File: src/rtl/imem_loader_pkg.sv
// Shared types, defaults and small helpers for the instruction-memory boot loader.
package imem_loader_pkg;

  typedef enum logic [2:0] {
    IDLE  = 3'd0,
    HDR0  = 3'd1,
    HDR1  = 3'd2,
    DATA  = 3'd3,
    WRITE = 3'd4,
    CHK   = 3'd5,
    ERR   = 3'd6
  } state_t;

  localparam int DEFAULT_ADDR_W    = 10;
  localparam int DEFAULT_MAX_WORDS = 1024;
  localparam int HDR_BYTES         = 2;
  localparam int COUNT_W           = 11;

  // A header word count is usable only when non-zero and within the memory.
  function automatic logic count_ok(input logic [COUNT_W-1:0] n,
                                    input int unsigned        max_words);
    return (n != {COUNT_W{1'b0}}) && ({21'd0, n} <= max_words);
  endfunction

  function automatic logic [7:0] xsum_step(input logic [7:0] acc,
                                           input logic [7:0] data_byte);
    return acc ^ data_byte;
  endfunction

endpackage

File: src/rtl/imem_word_assembler.sv
// Packs accepted payload bytes little-endian into a 32-bit word and keeps
// a running XOR of every payload byte.
module imem_word_assembler
  import imem_loader_pkg::*;
(
  input  logic        clk,
  input  logic        rst_n,
  input  logic        clear,
  input  logic        byte_en,
  input  logic [7:0]  data_byte,
  output logic [31:0] word,
  output logic        word_full,
  output logic [7:0]  xsum
);

  logic [1:0]  idx_r;
  logic [31:0] word_r;
  logic [7:0]  xsum_r;

  // Byte lane index and checksum; a restart drops any partial word.
  always_ff @(posedge clk or negedge rst_n) begin
    if (!rst_n) begin
      idx_r  <= 2'd0;
      xsum_r <= 8'd0;
    end else if (clear) begin
      idx_r  <= 2'd0;
      xsum_r <= 8'd0;
    end else if (byte_en) begin
      idx_r  <= idx_r + 2'd1;
      xsum_r <= xsum_step(xsum_r, data_byte);
    end
  end

  // Lane data; holds its last value so the write data stays stable between words.
  always_ff @(posedge clk or negedge rst_n) begin
    if (!rst_n) begin
      word_r <= 32'd0;
    end else if (byte_en && !clear) begin
      word_r[8*idx_r +: 8] <= data_byte;
    end
  end

  assign word      = word_r;
  assign xsum      = xsum_r;
  assign word_full = byte_en && (idx_r == 2'd3);

endmodule

File: src/rtl/imem_loader.sv
// Boot loader: receives a framed byte stream, writes it to instruction memory,
// verifies the checksum and holds the core until a load has passed.
module imem_loader
  import imem_loader_pkg::*;
#(
  parameter int                ADDR_W    = DEFAULT_ADDR_W,
  parameter logic [ADDR_W-1:0] BASE_ADDR = {ADDR_W{1'b0}},
  parameter int                MAX_WORDS = DEFAULT_MAX_WORDS
) (
  input  logic               clk,
  input  logic               rst_n,
  input  logic               load_start,
  input  logic               rx_valid,
  input  logic [7:0]         rx_data,
  output logic               rx_ready,
  input  logic [ADDR_W-1:0]  pc_addr,
  output logic [ADDR_W-1:0]  mem_addr,
  output logic               mem_we,
  output logic [31:0]        mem_wd,
  output logic               cpu_hold,
  output logic               busy,
  output logic               load_ok,
  output logic               load_err,
  output logic [COUNT_W-1:0] words_written
);

  state_t              state_r, state_nx_s;
  logic [7:0]          nlo_r;
  logic [COUNT_W-1:0]  n_r;
  logic [COUNT_W-1:0]  word_idx_r;
  logic [ADDR_W-1:0]   ld_addr_r;

  logic rx_ready_r, mem_we_r, busy_r, load_ok_r, load_err_r, cpu_hold_r;
  logic rx_ready_nx_s, mem_we_nx_s, busy_nx_s, load_ok_nx_s, load_err_nx_s, cpu_hold_nx_s;

  logic [31:0]        word_s;
  logic               word_full_s;
  logic [7:0]         xsum_s;
  logic               xfer_s;
  logic [COUNT_W-1:0] hdr_n_s;
  logic               last_word_s;

  // A restart always wins over a byte offered in the same cycle.
  assign xfer_s      = rx_valid && rx_ready_r && !load_start;
  assign hdr_n_s     = {rx_data[2:0], nlo_r};
  assign last_word_s = ((word_idx_r + 11'd1) == n_r);

  imem_word_assembler u_asm (
    .clk       (clk),
    .rst_n     (rst_n),
    .clear     (load_start),
    .byte_en   (xfer_s && (state_r == DATA)),
    .data_byte (rx_data),
    .word      (word_s),
    .word_full (word_full_s),
    .xsum      (xsum_s)
  );

  // Controller state register.
  always_ff @(posedge clk or negedge rst_n) begin
    if (!rst_n) begin
      state_r <= IDLE;
    end else begin
      state_r <= state_nx_s;
    end
  end

  // Next-state logic.
  always_comb begin
    state_nx_s = state_r;
    if (load_start) begin
      state_nx_s = HDR0;
    end else begin
      case (state_r)
        IDLE:    state_nx_s = IDLE;
        HDR0:    state_nx_s = xfer_s ? HDR1 : HDR0;
        HDR1: begin
          if (xfer_s) begin
            state_nx_s = count_ok(hdr_n_s, MAX_WORDS) ? DATA : ERR;
          end else begin
            state_nx_s = HDR1;
          end
        end
        DATA:    state_nx_s = (xfer_s && word_full_s) ? WRITE : DATA;
        WRITE:   state_nx_s = last_word_s ? CHK : DATA;
        CHK: begin
          if (xfer_s) begin
            state_nx_s = (rx_data == xsum_s) ? IDLE : ERR;
          end else begin
            state_nx_s = CHK;
          end
        end
        ERR:     state_nx_s = ERR;
        default: state_nx_s = IDLE;
      endcase
    end
  end

  // Next values of the registered outputs, derived from the state being entered.
  always_comb begin
    rx_ready_nx_s = 1'b0;
    mem_we_nx_s   = 1'b0;
    busy_nx_s     = 1'b0;
    case (state_nx_s)
      HDR0, HDR1, DATA, CHK: begin
        rx_ready_nx_s = 1'b1;
        busy_nx_s     = 1'b1;
      end
      WRITE: begin
        mem_we_nx_s = 1'b1;
        busy_nx_s   = 1'b1;
      end
      default: begin
        rx_ready_nx_s = 1'b0;
        mem_we_nx_s   = 1'b0;
        busy_nx_s     = 1'b0;
      end
    endcase

    load_ok_nx_s  = load_ok_r;
    load_err_nx_s = load_err_r;
    cpu_hold_nx_s = cpu_hold_r;
    if (load_start) begin
      load_ok_nx_s  = 1'b0;
      load_err_nx_s = 1'b0;
      cpu_hold_nx_s = 1'b1;
    end else if ((state_nx_s == ERR) && (state_r != ERR)) begin
      load_err_nx_s = 1'b1;
    end else if ((state_r == CHK) && (state_nx_s == IDLE)) begin
      load_ok_nx_s  = 1'b1;
      cpu_hold_nx_s = 1'b0;
    end else begin
      load_ok_nx_s  = load_ok_r;
      load_err_nx_s = load_err_r;
      cpu_hold_nx_s = cpu_hold_r;
    end
  end

  // Registered handshake, write strobe and status flags.
  always_ff @(posedge clk or negedge rst_n) begin
    if (!rst_n) begin
      rx_ready_r <= 1'b0;
      mem_we_r   <= 1'b0;
      busy_r     <= 1'b0;
      load_ok_r  <= 1'b0;
      load_err_r <= 1'b0;
      cpu_hold_r <= 1'b1;
    end else begin
      rx_ready_r <= rx_ready_nx_s;
      mem_we_r   <= mem_we_nx_s;
      busy_r     <= busy_nx_s;
      load_ok_r  <= load_ok_nx_s;
      load_err_r <= load_err_nx_s;
      cpu_hold_r <= cpu_hold_nx_s;
    end
  end

  // Header capture, word index and loader address (wraps modulo the memory size).
  always_ff @(posedge clk or negedge rst_n) begin
    if (!rst_n) begin
      nlo_r      <= 8'd0;
      n_r        <= {COUNT_W{1'b0}};
      word_idx_r <= {COUNT_W{1'b0}};
      ld_addr_r  <= BASE_ADDR;
    end else if (load_start) begin
      word_idx_r <= {COUNT_W{1'b0}};
      ld_addr_r  <= BASE_ADDR;
    end else begin
      if ((state_r == HDR0) && xfer_s) begin
        nlo_r <= rx_data;
      end
      if ((state_r == HDR1) && xfer_s) begin
        n_r <= hdr_n_s;
      end
      if (state_r == WRITE) begin
        word_idx_r <= word_idx_r + 11'd1;
        ld_addr_r  <= ld_addr_r + {{(ADDR_W-1){1'b0}}, 1'b1};
      end
    end
  end

  assign rx_ready      = rx_ready_r;
  assign mem_we        = mem_we_r;
  assign mem_wd        = word_s;
  assign busy          = busy_r;
  assign load_ok       = load_ok_r;
  assign load_err      = load_err_r;
  assign cpu_hold      = cpu_hold_r;
  assign words_written = word_idx_r;
  assign mem_addr      = busy_r ? ld_addr_r : pc_addr;

endmodule

File: config.mk
export PLATFORM = asap7
export DESIGN_NAME = imem_loader
export DESIGN_NICKNAME = d
export VERILOG_FILES = /design/src/rtl/imem_loader_pkg.sv /design/src/rtl/imem_word_assembler.sv /design/src/rtl/imem_loader.sv
export SDC_FILE = /design/constraint.sdc
export NUM_CORES = 1
export LEC_CHECK = 0
export ABC_AREA = 0
export CORE_MARGIN = 1
export CORE_UTILIZATION = 55
export CORNER = TC
export CTS_CLUSTER_SIZE = 10
export DETAILED_ROUTE_END_ITERATION = 6
export DONT_BUFFER_PORTS = 1
export PLACE_DENSITY = 0.73
export SETUP_SLACK_MARGIN = 40.0
export SLEW_MARGIN = 25
export SYNTH_ARGS = -nofsm -noshare
export SYNTH_HDL_FRONTEND = slang
export SYNTH_SLANG_ARGS = --single-unit
export TNS_END_PERCENT = 50
File: constraint.sdc
# times in ps, capacitances in fF
create_clock -name clk -period 790 [get_ports clk]
set_input_delay 39.5 -clock clk [delete_from_list [all_inputs] [get_ports clk]]
set_output_delay 39.5 -clock clk [all_outputs]
set_load 5 [all_outputs]
==> impl_metrics.yaml, run 1 <==
worst_setup_path:
  reg2regPathDepth: 8
  worst_setup_path_start_kind: "flip-flop"
  startpoint_to_endpoint_class_of_the_critical_path: "reg2reg"
  worstReg2RegStart: "state_r[0]$_DFF_PN0_"
  worstReg2RegEnd: "ld_addr_r[9]$_DFFE_PN0P_"
  crit_path_max_fanout: 19
  timing.critical_path.arrival_ps: 503
  critical_path.endpoint_type: "flip-flop"
  worstPathRequired_ps: 837
  r2r_setup_slk_ps: 334
detailed_routing:
  detailroute.wirelength.m4_um: 160
  wirelength_m2_um: 458
  post_drt_wl_per_cell_um: 2.03
  drt-vias-per-instance: 7.01
  drt-initial-drc-count: 106
  detail_route.drc_violations: 0
  drt_wl_total_um: 1350
  final_antenna_net_count: 0
  dr_total_vias: 4674
  m3RoutedLength_um: 681
  detailedRoute.firstPassIterationCount: 3
timing:
  fin_setup_tns_ps: 0
  period_minus_slack_ps: 456
  final_min_period_over_clock_period: 0.577
  final_max_slew_viol_count: 0
  max-slew-margin-rel: 0.332
  rsz_0062_raised_after_global_routing: "false"
  final_hold_viol_count: 0
  worst-slew-pin-transition_ps: 214
  fin_skew_ps: 4.25
  timing.final.setup_violations: 0
  max_freq_ghz: 2.19
synth:
  synth_top_cell_by_area: "DFFASRHQNx1_ASAP7_75t_R"
  post_synth_num_cell_types: 30
  synth_compound_area_frac: 0.147
  sequential_area_share_after_synthesis: 0.487
  mappedNetlistArea_um2: 70.9
  netlist_instances: 494
  synth_comb_area_leader: "simple AND/OR/NAND/NOR gates"
  syn-mean-instance-area_um2: 0.143
  synth_top_cell_area_share: 0.487
  synth-xor-area-share: 0.0656
  synthesis.yosys.warnings: 1
  synth.area.top_cells: "DFFASRHQNx1_ASAP7_75t_R (49%), AO21x1_ASAP7_75t_R (7.4%), INVx1_ASAP7_75t_R (4.3%)"
  synthAdderAreaFrac: 0
  synth_seq_cells: 91
  synthSimpleGateAreaFrac: 0.224
placed_design:
  dp.cells: 636
  place.gp.congestion: 0.555
  total_of_buffers_placed_on_input_and_output_ports: 0
  dpl_cell_area_um2: 74.9
  place.detailed.hpwl_um: 911
layout:
  final_core_util: 0.627
  mostFrequentLayoutCells: "DFFASRHQNx1_ASAP7_75t_R (91), TIEHIx1_ASAP7_75t_R (91), INVx1_ASAP7_75t_R (69)"
  finish.instance_area_um2: 78.3
  antenna-diode-count: 0
  final_cell_count_no_fill: 667
  layout-drive-gt1-share: 0.209
  synthToLayoutAreaGrowth_pct: 10.5
  finish.net_count: 602
floorplan:
  num_rows: 41
  die_height_um: 13.4
  io-pin-count: 81
  die_area_um2: 178
  die-width_um: 13.4
  floorplan.initialDensity: 0.567
  core_region_area_um2: 125
worst_hold_path:
  worstHoldEndpoint: "u_asm.word[29]$_DFFE_PN0P_"
  worst_min_delay_path_class: "in2reg"
  worst_hold_path.num_cells: 2
  worstHoldStart: "rx_data[5]"
clock_network:
  cts_root_buffer: "BUFx4_ASAP7_75t_R"
  clk-insertion-delay-late_ps: 65
  numCtsBuffers: 9
  cts_max_level: 3
  cts.sinks: 91
  clkSlewWorstSetupHoldPaths_ps: 27
  tritoncts: "built"
  max-clock-path-buffers: 2
  cts_post_setup_buffers_inserted: 0
  cts_hold_repair.buffers: 13
job:
  maxCapViolCount: 0
global_route:
  grt_pass1_vias: 4305
  grt_pass1_wl_um: 2130
  grt_overflow_total: 0
  grt_usage: 0.0941
  pin_count_of_the_biggest_net_entering_global_routing: 92
pwr:
  power.static_leakage_nw: 54.9
  p_per_area_nw_per_um2: 4120
  ir_drop_uv: 2600
status:
  status: "complete, no violations"
## registers in the layout (all words and copies together), names as in the netlist, 2 cells and up
| signal | cells |
|---|---|
| u_asm.xsum | 8 |
| ld_addr_r | 10 |
| u_asm.idx_r | 2 |
| state_r | 3 |
| words_written | 11 |
| nlo_r | 8 |
| u_asm.word | 32 |
| n_r | 11 |
## routing by layer
layer,vias to the layer above,part of all wire,track usage
M4,54,0.12,0.0320
M2,2571,0.34,0.200
M6,0,0,0
M1,1711,-,-
M5,0,0.038,0.0336
M7,-,0,0
M3,338,0.50,0.197
## worst max path at each step
stage                          endpoint  depth (start not counted)                  from
2_1_floorplan  ld_addr_r[9]$_DFFE_PN0P_                          9  state_r[0]$_DFF_PN0_
3_3_place_gp   ld_addr_r[9]$_DFFE_PN0P_                          8  state_r[0]$_DFF_PN0_
3_5_place_dp   ld_addr_r[9]$_DFFE_PN0P_                          8  state_r[0]$_DFF_PN0_
4_1_cts        ld_addr_r[9]$_DFFE_PN0P_                          8  state_r[0]$_DFF_PN0_
5_1_grt        ld_addr_r[9]$_DFFE_PN0P_                          8  state_r[0]$_DFF_PN0_
6_report       ld_addr_r[9]$_DFFE_PN0P_                          8  state_r[0]$_DFF_PN0_
## Yosys cell counts
master / number
AND5x2_ASAP7_75t_R: 1
BUFx3_ASAP7_75t_R: 1
AOI22x1_ASAP7_75t_R: 1
AND3x1_ASAP7_75t_R: 19
BUFx2_ASAP7_75t_R: 28
AND4x1_ASAP7_75t_R: 25
XNOR2x2_ASAP7_75t_R: 13
AOI21x1_ASAP7_75t_R: 6
OA21x2_ASAP7_75t_R: 12
AO32x1_ASAP7_75t_R: 1
OA22x2_ASAP7_75t_R: 1
AO21x1_ASAP7_75t_R: 60
OAI21x1_ASAP7_75t_R: 17
OR2x2_ASAP7_75t_R: 10
XOR2x2_ASAP7_75t_R: 16
BUFx6f_ASAP7_75t_R: 1
OA211x2_ASAP7_75t_R: 6
OR4x2_ASAP7_75t_R: 1
DFFASRHQNx1_ASAP7_75t_R: 91
NAND2x1_ASAP7_75t_R: 19
OR3x1_ASAP7_75t_R: 23
INVx1_ASAP7_75t_R: 69
NAND3x1_ASAP7_75t_R: 5
NOR2x1_ASAP7_75t_R: 24
AND5x1_ASAP7_75t_R: 6
TIEHIx1_ASAP7_75t_R: 1
INVx2_ASAP7_75t_R: 1
OR4x1_ASAP7_75t_R: 5
OAI22x1_ASAP7_75t_R: 1
AND2x2_ASAP7_75t_R: 30
## layout make-up
type / count / area, um^2
clock inverters: 1 / 0.0875
well taps: 82 / 2.39
clock buffers: 15 / 2.08
repair buffers: 15 / 1.20
fillers: 706 / 46.7
inverters: 70 / 3.08
tie cells: 91 / 3.98
multi-input cells: 302 / 31.0
flip-flops and latches: 91 / 34.5
## per-stage QoR
stage	setup WS (ps)	power [mW]	hold WS, ps
after detailed placement	342	0.224	20.2
after global placement	351	0.223	20.5
after CTS	338	0.323	2.07
final	334	0.322	4.27
after global routing	321	0.333	0.738
after floorplan	398	0.219	12.8
## cells by family after synthesis
kind of cell | Yosys count
buffers and inverters | 100
other | 1
AOI/OAI and AO/OA | 105
xor gates and xnor gates | 29
DFF | 91
and+or+nand+nor | 168
## power by group
| group | leakage, nW | internal (mW) | switching (mW) |
|---|---|---|---|
| sequential | 14.1 | 0.122 | 0.0192 |
| clock | 2.88 | 0.0507 | 0.0453 |
| combinational | 38.0 | 0.0356 | 0.0497 |
| total | 54.9 | 0.208 | 0.114 |
## worst max-delay path, stage by stage (launching register included)
cell	delay (ps)
DFFASRHQNx1_ASAP7_75t_R	75
INVx1_ASAP7_75t_R	28
OR3x1_ASAP7_75t_R	85
OR4x1_ASAP7_75t_R	65
OR3x1_ASAP7_75t_R	46
OR3x1_ASAP7_75t_R	43
OR3x1_ASAP7_75t_R	37
XOR2x2_ASAP7_75t_R	35
AND2x2_ASAP7_75t_R	19
Power figures use the tool's default switching activity.
==> run 2, diff against run 1 <==
- PLACE_DENSITY: 0.73 -> 0.76
- clock period: 790 -> 408 ps (I/O delays scaled with it)
==> run 2 against run 1 <==
  * Global-route usage increased by 0.49 points
  * Worst setup slack got worse by 290 ps
  * Clock skew rose by 0.30 ps
  * Sequential power rose by 93%
  * Via count rose by 5.5%
  * Sequential share of layout area down 2.2 points
  * Fmax is 26% higher
  * Flip-flop and latch count unchanged
  * Cell count up 7.8%
  * Power up 93%
  * First-iteration DRC count rose by 53%
  * Critical path type unchanged
  * Largest cell class unchanged
  * Highest routed layer unchanged
==> impl_metrics.yaml, run 2 (synthesis results as in run 1) <==
timing:
  final_max_slew_viol_count: 0
  fin_skew_ps: 4.56
  fin_worst_hold_slack_ps: 3.38
  fin_setup_tns_ps: 0
  worst-slew-pin-transition_ps: 178
  final_min_period_over_clock_period: 0.887
  final_hold_viol_count: 0
  timing.final.setup_violations: 0
  period_minus_slack_ps: 362
  max-slew-margin-rel: 0.443
  max_freq_ghz: 2.76
  rsz_0062_raised_after_global_routing: "true"
  finalWorstSetupSlack_ps: 46.1
global_route:
  pin_count_of_the_biggest_net_entering_global_routing: 91
  grt_usage: 0.0990
  grt_overflow_total: 0
  grt_pass1_wl_um: 2250
  grt_pass1_vias: 4477
clock_network:
  cts_root_buffer: "BUFx4_ASAP7_75t_R"
  cts.sinks: 91
  max-clock-path-buffers: 2
  clk-insertion-delay-late_ps: 66
  cts_max_level: 3
  clkSlewWorstSetupHoldPaths_ps: 28
  numCtsBuffers: 9
  tritoncts: "built"
job:
  maxCapViolCount: 0
layout:
  synthToLayoutAreaGrowth_pct: 16.3
  ff_latch_area_um2: 34.5
  mostFrequentLayoutCells: "DFFASRHQNx1_ASAP7_75t_R (91), TIEHIx1_ASAP7_75t_R (91), INVx1_ASAP7_75t_R (68)"
  finish.net_count: 654
  antenna-diode-count: 0
  largest_reg_flops: 32
  layout-drive-gt1-share: 0.275
  final.fill_count: 661
  final_cell_count_no_fill: 719
  multiInputGateArea_um2: 31.0
detailed_routing:
  wirelength_m2_um: 492
  detailedRoute.firstPassIterationCount: 2
  drt-vias-per-instance: 6.86
  detail_route.drc_violations: 0
  final_antenna_net_count: 0
  drt_wl_total_um: 1430
  drt-initial-drc-count: 162
  detailroute.wirelength.m4_um: 175
  dr_total_vias: 4931
  post_drt_wl_per_cell_um: 1.99
  m3RoutedLength_um: 720
worst_setup_path:
  timing.critical_path.buf_inv: 1
  path_depth: 8
  cpMostUsedCell: "OAI21x1_ASAP7_75t_R"
  crit_path_cell_trace: "OR4x1 > OR4x2 > NAND3x1 > AND5x1 > AND5x2 > OAI21x1 > BUFx3 > OAI21x1"
  crit_path_max_fanout: 5
  reg2regPathDepth: 8
  timing.critical_path.arrival_ps: 409
  worst_setup_path_start_kind: "flip-flop"
  critical_path.endpoint_type: "flip-flop"
  delay_heaviest_family_cp: "simple AND/OR/NAND/NOR gates"
  worstPathRequired_ps: 456
  slowest_stage: "DFFASRHQNx1_ASAP7_75t_R"
  startpoint_to_endpoint_class_of_the_critical_path: "reg2reg"
  timing.critical_path.slowest_cell_delay_ps: 65
floorplan:
  core_region_area_um2: 125
  die_area_um2: 178
  die-width_um: 13.4
  io-pin-count: 81
  die_height_um: 13.4
  floorplan.initialDensity: 0.567
  num_rows: 41
pwr:
  power.net_switching_uw: 226
  clock_power_share: 0.275
  comb_power_share: 0.289
  p_total_uw: 623
  power.static_leakage_nw: 62.3
  power_switching_share: 0.363
  cellInternalPower_uw: 397
  p_per_area_nw_per_um2: 7560
  ir_drop_uv: 4230
  seqPwrFrac: 0.436
placed_design:
  place_worst_setup_slack_ps: 33.7
  place.gp.congestion: 0.547
  total_of_buffers_placed_on_input_and_output_ports: 0
  place.detailed.hpwl_um: 958
  dp.cells: 653
status:
  status: "complete, no violations"
worst_hold_path:
  worst_hold_path.num_cells: 3
  worst_min_delay_path_class: "in2reg"
run 2: metal layers:
metal  global-route usage  vias to the layer above  share of wire
M5                 0.0283                        0          0.029
M6                      0                        0              0
M1                      -                     1815              -
M3                  0.205                      347           0.50
M2                  0.220                     2725           0.34
M7                      0                        -              0
M4                 0.0329                       44           0.12
run 2: repair_timing:
item | 4_1_cts | 5_1_grt
pin swaps | 0 | 12
setup endpoints to repair | 5 | 5
setup buffers | 4 | 9
hold buffers | 35 | 2
hold endpoints to repair | 149 | 2
run 2: area by class of cell:
cell class,instances,area share
flip-flops and latches,91,0.419
multi-input cells,302,0.376
repair buffers,67,0.0671
tie cells,91,0.0483
inverters,70,0.0375
well taps,82,0.0290
clock buffers,14,0.0216
clock inverters,2,0.00195
run 2: power groups by stage:
stage	registers, mW	clock network (mW)	logic, mW
6_report	0.272	0.171	0.180
5_1_grt	0.274	0.179	0.188
4_1_cts	0.272	0.171	0.178
3_5_place_dp	0.279	0	0.157
3_3_place_gp	0.278	0	0.155
2_1_floorplan	0.269	0	0.156
run 2: tightest hold or removal path: stages:
cell and delay [ps]:
INVx1_ASAP7_75t_R 6, BUFx3_ASAP7_75t_R 35, AND3x1_ASAP7_75t_R 24
run 2: path summary, 6_finish.rpt:
| check | from | end | slack [ps] |
|---|---|---|---|
| min in group asynchronous | rst_n | cpu_hold$_DFFE_PN1P_ | 12 |
| worst min-delay path | load_start | u_asm.idx_r[1]$_DFFE_PN0P_ | 3 |
| worst max register to register | words_written[2]$_DFFE_PN0P_ | busy$_DFF_PN0_ | 46 |
| max in group asynchronous | rst_n | u_asm.word[3]$_DFFE_PN0P_ | 333 |
| worst min register to register | n_r[2]$_DFFE_PN0P_ | n_r[2]$_DFFE_PN0P_ | 60 |
| worst max-delay path | words_written[2]$_DFFE_PN0P_ | busy$_DFF_PN0_ | 46 |
run 2: per-stage QoR:
step                 util  cell area, um^2
CTS                 0.652             81.5
detailed placement  0.612             76.4
global route        0.659             82.4
global placement    0.612             76.4
floorplan               -             74.8
finish              0.659             82.4
==> run 3, diff against run 2 <==
- SYNTH_HIERARCHICAL: not set -> 1
- SYNTH_MINIMUM_KEEP_SIZE: not set -> 0
==> run 3 against run 2 <==
  * Core utilization shrank 1.3 points
  * Clock power grew 2%
  * Via count grew 3.4%
  * Synthesized area grew 3.5%
  * Fmax shrank 0.24%
  * Global-route usage shrank 0.087 points
  * Combinational power shrank 25%
  * Critical path depth shrank 1
  * Worst setup slack lost 0.87 ps
  * Register-to-register slack is essentially flat
  * Non-clock buffer count shrank 10
==> impl_metrics.yaml, run 3 <==
global_route:
  grt_overflow_total: 0
  grt_pass1_vias: 4596
  pin_count_of_the_biggest_net_entering_global_routing: 91
  grt_pass1_wl_um: 2280
  grt_usage: 0.0982
worst_setup_path:
  worstPathRequired_ps: 455
  critical_path.endpoint_type: "flip-flop"
  reg2regPathDepth: 7
  worst_setup_path_start_kind: "flip-flop"
  worstReg2RegEnd: "state_r[2]$_DFF_PN0_"
  crit_path_max_fanout: 6
  r2r_setup_slk_ps: 45
  worstReg2RegStart: "words_written[3]$_DFFE_PN0P_"
  setup.worst_path.end: "state_r[2]$_DFF_PN0_"
  cp-startpoint: "words_written[3]$_DFFE_PN0P_"
  startpoint_to_endpoint_class_of_the_critical_path: "reg2reg"
  timing.critical_path.arrival_ps: 409
synth:
  synth_top_cell_area_share: 0.470
  synth-main-ff-cell: "DFFASRHQNx1_ASAP7_75t_R"
  synth_most_common_cell: "DFFASRHQNx1_ASAP7_75t_R"
  synth.area.top_cells: "DFFASRHQNx1_ASAP7_75t_R (47%), XNOR2x2_ASAP7_75t_R (5.0%), AO21x2_ASAP7_75t_R (4.5%)"
  sequential_area_share_after_synthesis: 0.470
  synthArstFlopShare: 1.00
  synth_top_cell_by_area: "DFFASRHQNx1_ASAP7_75t_R"
  syn-mean-instance-area_um2: 0.146
  post_synth_num_cell_types: 35
  synth_seq_cells: 91
  mappedNetlistArea_um2: 73.3
  post_synth_most_frequent_cells: "DFFASRHQNx1_ASAP7_75t_R (91), INVx1_ASAP7_75t_R (65), AO21x2_ASAP7_75t_R (32)"
  netlist_instances: 502
  synthesis.yosys.warnings: 33
timing:
  max_freq_ghz: 2.76
  final_min_period_over_clock_period: 0.889
  worst-slew-pin-transition_ps: 189
  rsz_0062_raised_after_global_routing: "true"
  finalWorstSetupSlack_ps: 45.3
  period_minus_slack_ps: 363
  max-slew-margin-rel: 0.410
  timing.final.setup_violations: 0
  final_max_slew_viol_count: 0
  final_hold_viol_count: 0
  fin_setup_tns_ps: 0
  fin_skew_ps: 4.08
pwr:
  comb_power_share: 0.250
  power_switching_share: 0.335
  power.static_leakage_nw: 63.6
  power.net_switching_uw: 180
  seqPwrFrac: 0.425
  cellInternalPower_uw: 358
  p_per_area_nw_per_um2: 6380
  clock_power_share: 0.325
  ir_drop_uv: 2470
floorplan:
  floorplan.initialDensity: 0.562
  die_height_um: 13.5
  num_rows: 42
  io-pin-count: 81
  die-width_um: 13.5
  core_region_area_um2: 130
  die_area_um2: 184
layout:
  mostFrequentLayoutCells: "DFFASRHQNx1_ASAP7_75t_R (91), TIEHIx1_ASAP7_75t_R (91), INVx1_ASAP7_75t_R (64)"
  antenna-diode-count: 0
  finish.net_count: 652
  largest_reg_flops: 32
  synthToLayoutAreaGrowth_pct: 15.0
  finish.instance_area_um2: 84.4
  layout-drive-gt1-share: 0.326
clock_network:
  cts_root_buffer: "BUFx4_ASAP7_75t_R"
  max-clock-path-buffers: 2
  cts.sinks: 91
  cts_max_level: 3
  clk-insertion-delay-late_ps: 65
  numCtsBuffers: 9
  clkSlewWorstSetupHoldPaths_ps: 25
  tritoncts: "built"
detailed_routing:
  m3RoutedLength_um: 715
  detail_route.drc_violations: 0
  dr_total_vias: 5101
  wirelength_m2_um: 480
  drt_wl_total_um: 1440
  post_drt_wl_per_cell_um: 2.01
  drt-initial-drc-count: 139
  final_antenna_net_count: 0
  detailroute.wirelength.m4_um: 196
  drt-vias-per-instance: 7.09
  detailedRoute.firstPassIterationCount: 6
placed_design:
  dpl_cell_area_um2: 78.5
  total_of_buffers_placed_on_input_and_output_ports: 0
  place.gp.congestion: 0.547
  place.detailed.hpwl_um: 939
  place_worst_setup_slack_ps: 39.4
worst_hold_path:
  worst_min_delay_path_class: "in2reg"
status:
  status: "complete, no violations"
job:
  maxCapViolCount: 0
run 3: cell families after synthesis:
logic type	synth area share
xor+xnor	0.0726
compound gates	0.150
other cells	0.00119
buf+inv	0.0757
simple gates	0.230
flops	0.470
run 3: worst min-delay path by stage:
stage	from	end	slack [ps]	cells past startpoint
6_report	load_start	u_asm/word[29]$_DFFE_PN0P_	5	2
5_1_grt	load_start	u_asm/word[28]$_DFFE_PN0P_	1	2
4_1_cts	load_start	u_asm/word[29]$_DFFE_PN0P_	2	2
3_5_place_dp	rst_n	ld_addr_r[9]$_DFFE_PN0P_	0.7	0
3_3_place_gp	rst_n	ld_addr_r[9]$_DFFE_PN0P_	2	0
2_1_floorplan	rst_n	cpu_hold$_DFFE_PN1P_	-6	0
run 3: metal layers:
metal | part of all wire | vias up | global-route usage
M7 | 0 | - | 0
M6 | 0 | 0 | 0
M5 | 0.035 | 0 | 0.0295
M4 | 0.14 | 54 | 0.0318
M3 | 0.50 | 390 | 0.199
M2 | 0.33 | 2789 | 0.222
M1 | - | 1868 | -
run 3: through the flow:
| step | power [mW] | utilization | hold WS, ps | instances |
|---|---|---|---|---|
| floorplan | 0.339 | - | -6.27 | 591 |
| global placement | 0.343 | 0.602 | 1.62 | 655 |
| detailed placement | 0.345 | 0.602 | 0.745 | 655 |
| CTS | 0.539 | 0.641 | 2.09 | 711 |
| global route | 0.556 | 0.647 | 1.18 | 719 |
| finish | 0.538 | 0.647 | 5.31 | 719 |
run 3: critical path, stage by stage, from the launching register on:
cell	delay, ps
DFFASRHQNx1_ASAP7_75t_R	79
OR4x2_ASAP7_75t_R	63
OR3x2_ASAP7_75t_R	46
XNOR2x1_ASAP7_75t_R	23
OR3x1_ASAP7_75t_R	29
OR5x1_ASAP7_75t_R	54
OR3x1_ASAP7_75t_R	36
AOI21x1_ASAP7_75t_R	14
run 3: power by group through the flow:
stage,registers (mW),logic [mW],clock network [mW]
2_1_floorplan,0.231,0.107,0
4_1_cts,0.229,0.134,0.177
3_5_place_dp,0.235,0.110,0
6_report,0.228,0.135,0.175
5_1_grt,0.230,0.141,0.184
3_3_place_gp,0.234,0.109,0
run 3: cell type report:
cell class | count | area (um^2)
Multi-Input combinational cell | 310 | 33.6
Sequential cell | 91 | 34.5
Tie cell | 91 | 3.98
Tap cell | 84 | 2.45
Clock inverter | 2 | 0.146
Timing Repair Buffer | 57 | 4.64
Clock buffer | 14 | 1.88
Inverter | 70 | 3.15
Fill cell | 670 | 46.1
run 3: repair_timing:
item                       in CTS  in global routing
hold buffers                   38                  0
hold endpoints to repair      165                  0
setup endpoints to repair       2                 37
setup buffers                   2                  8
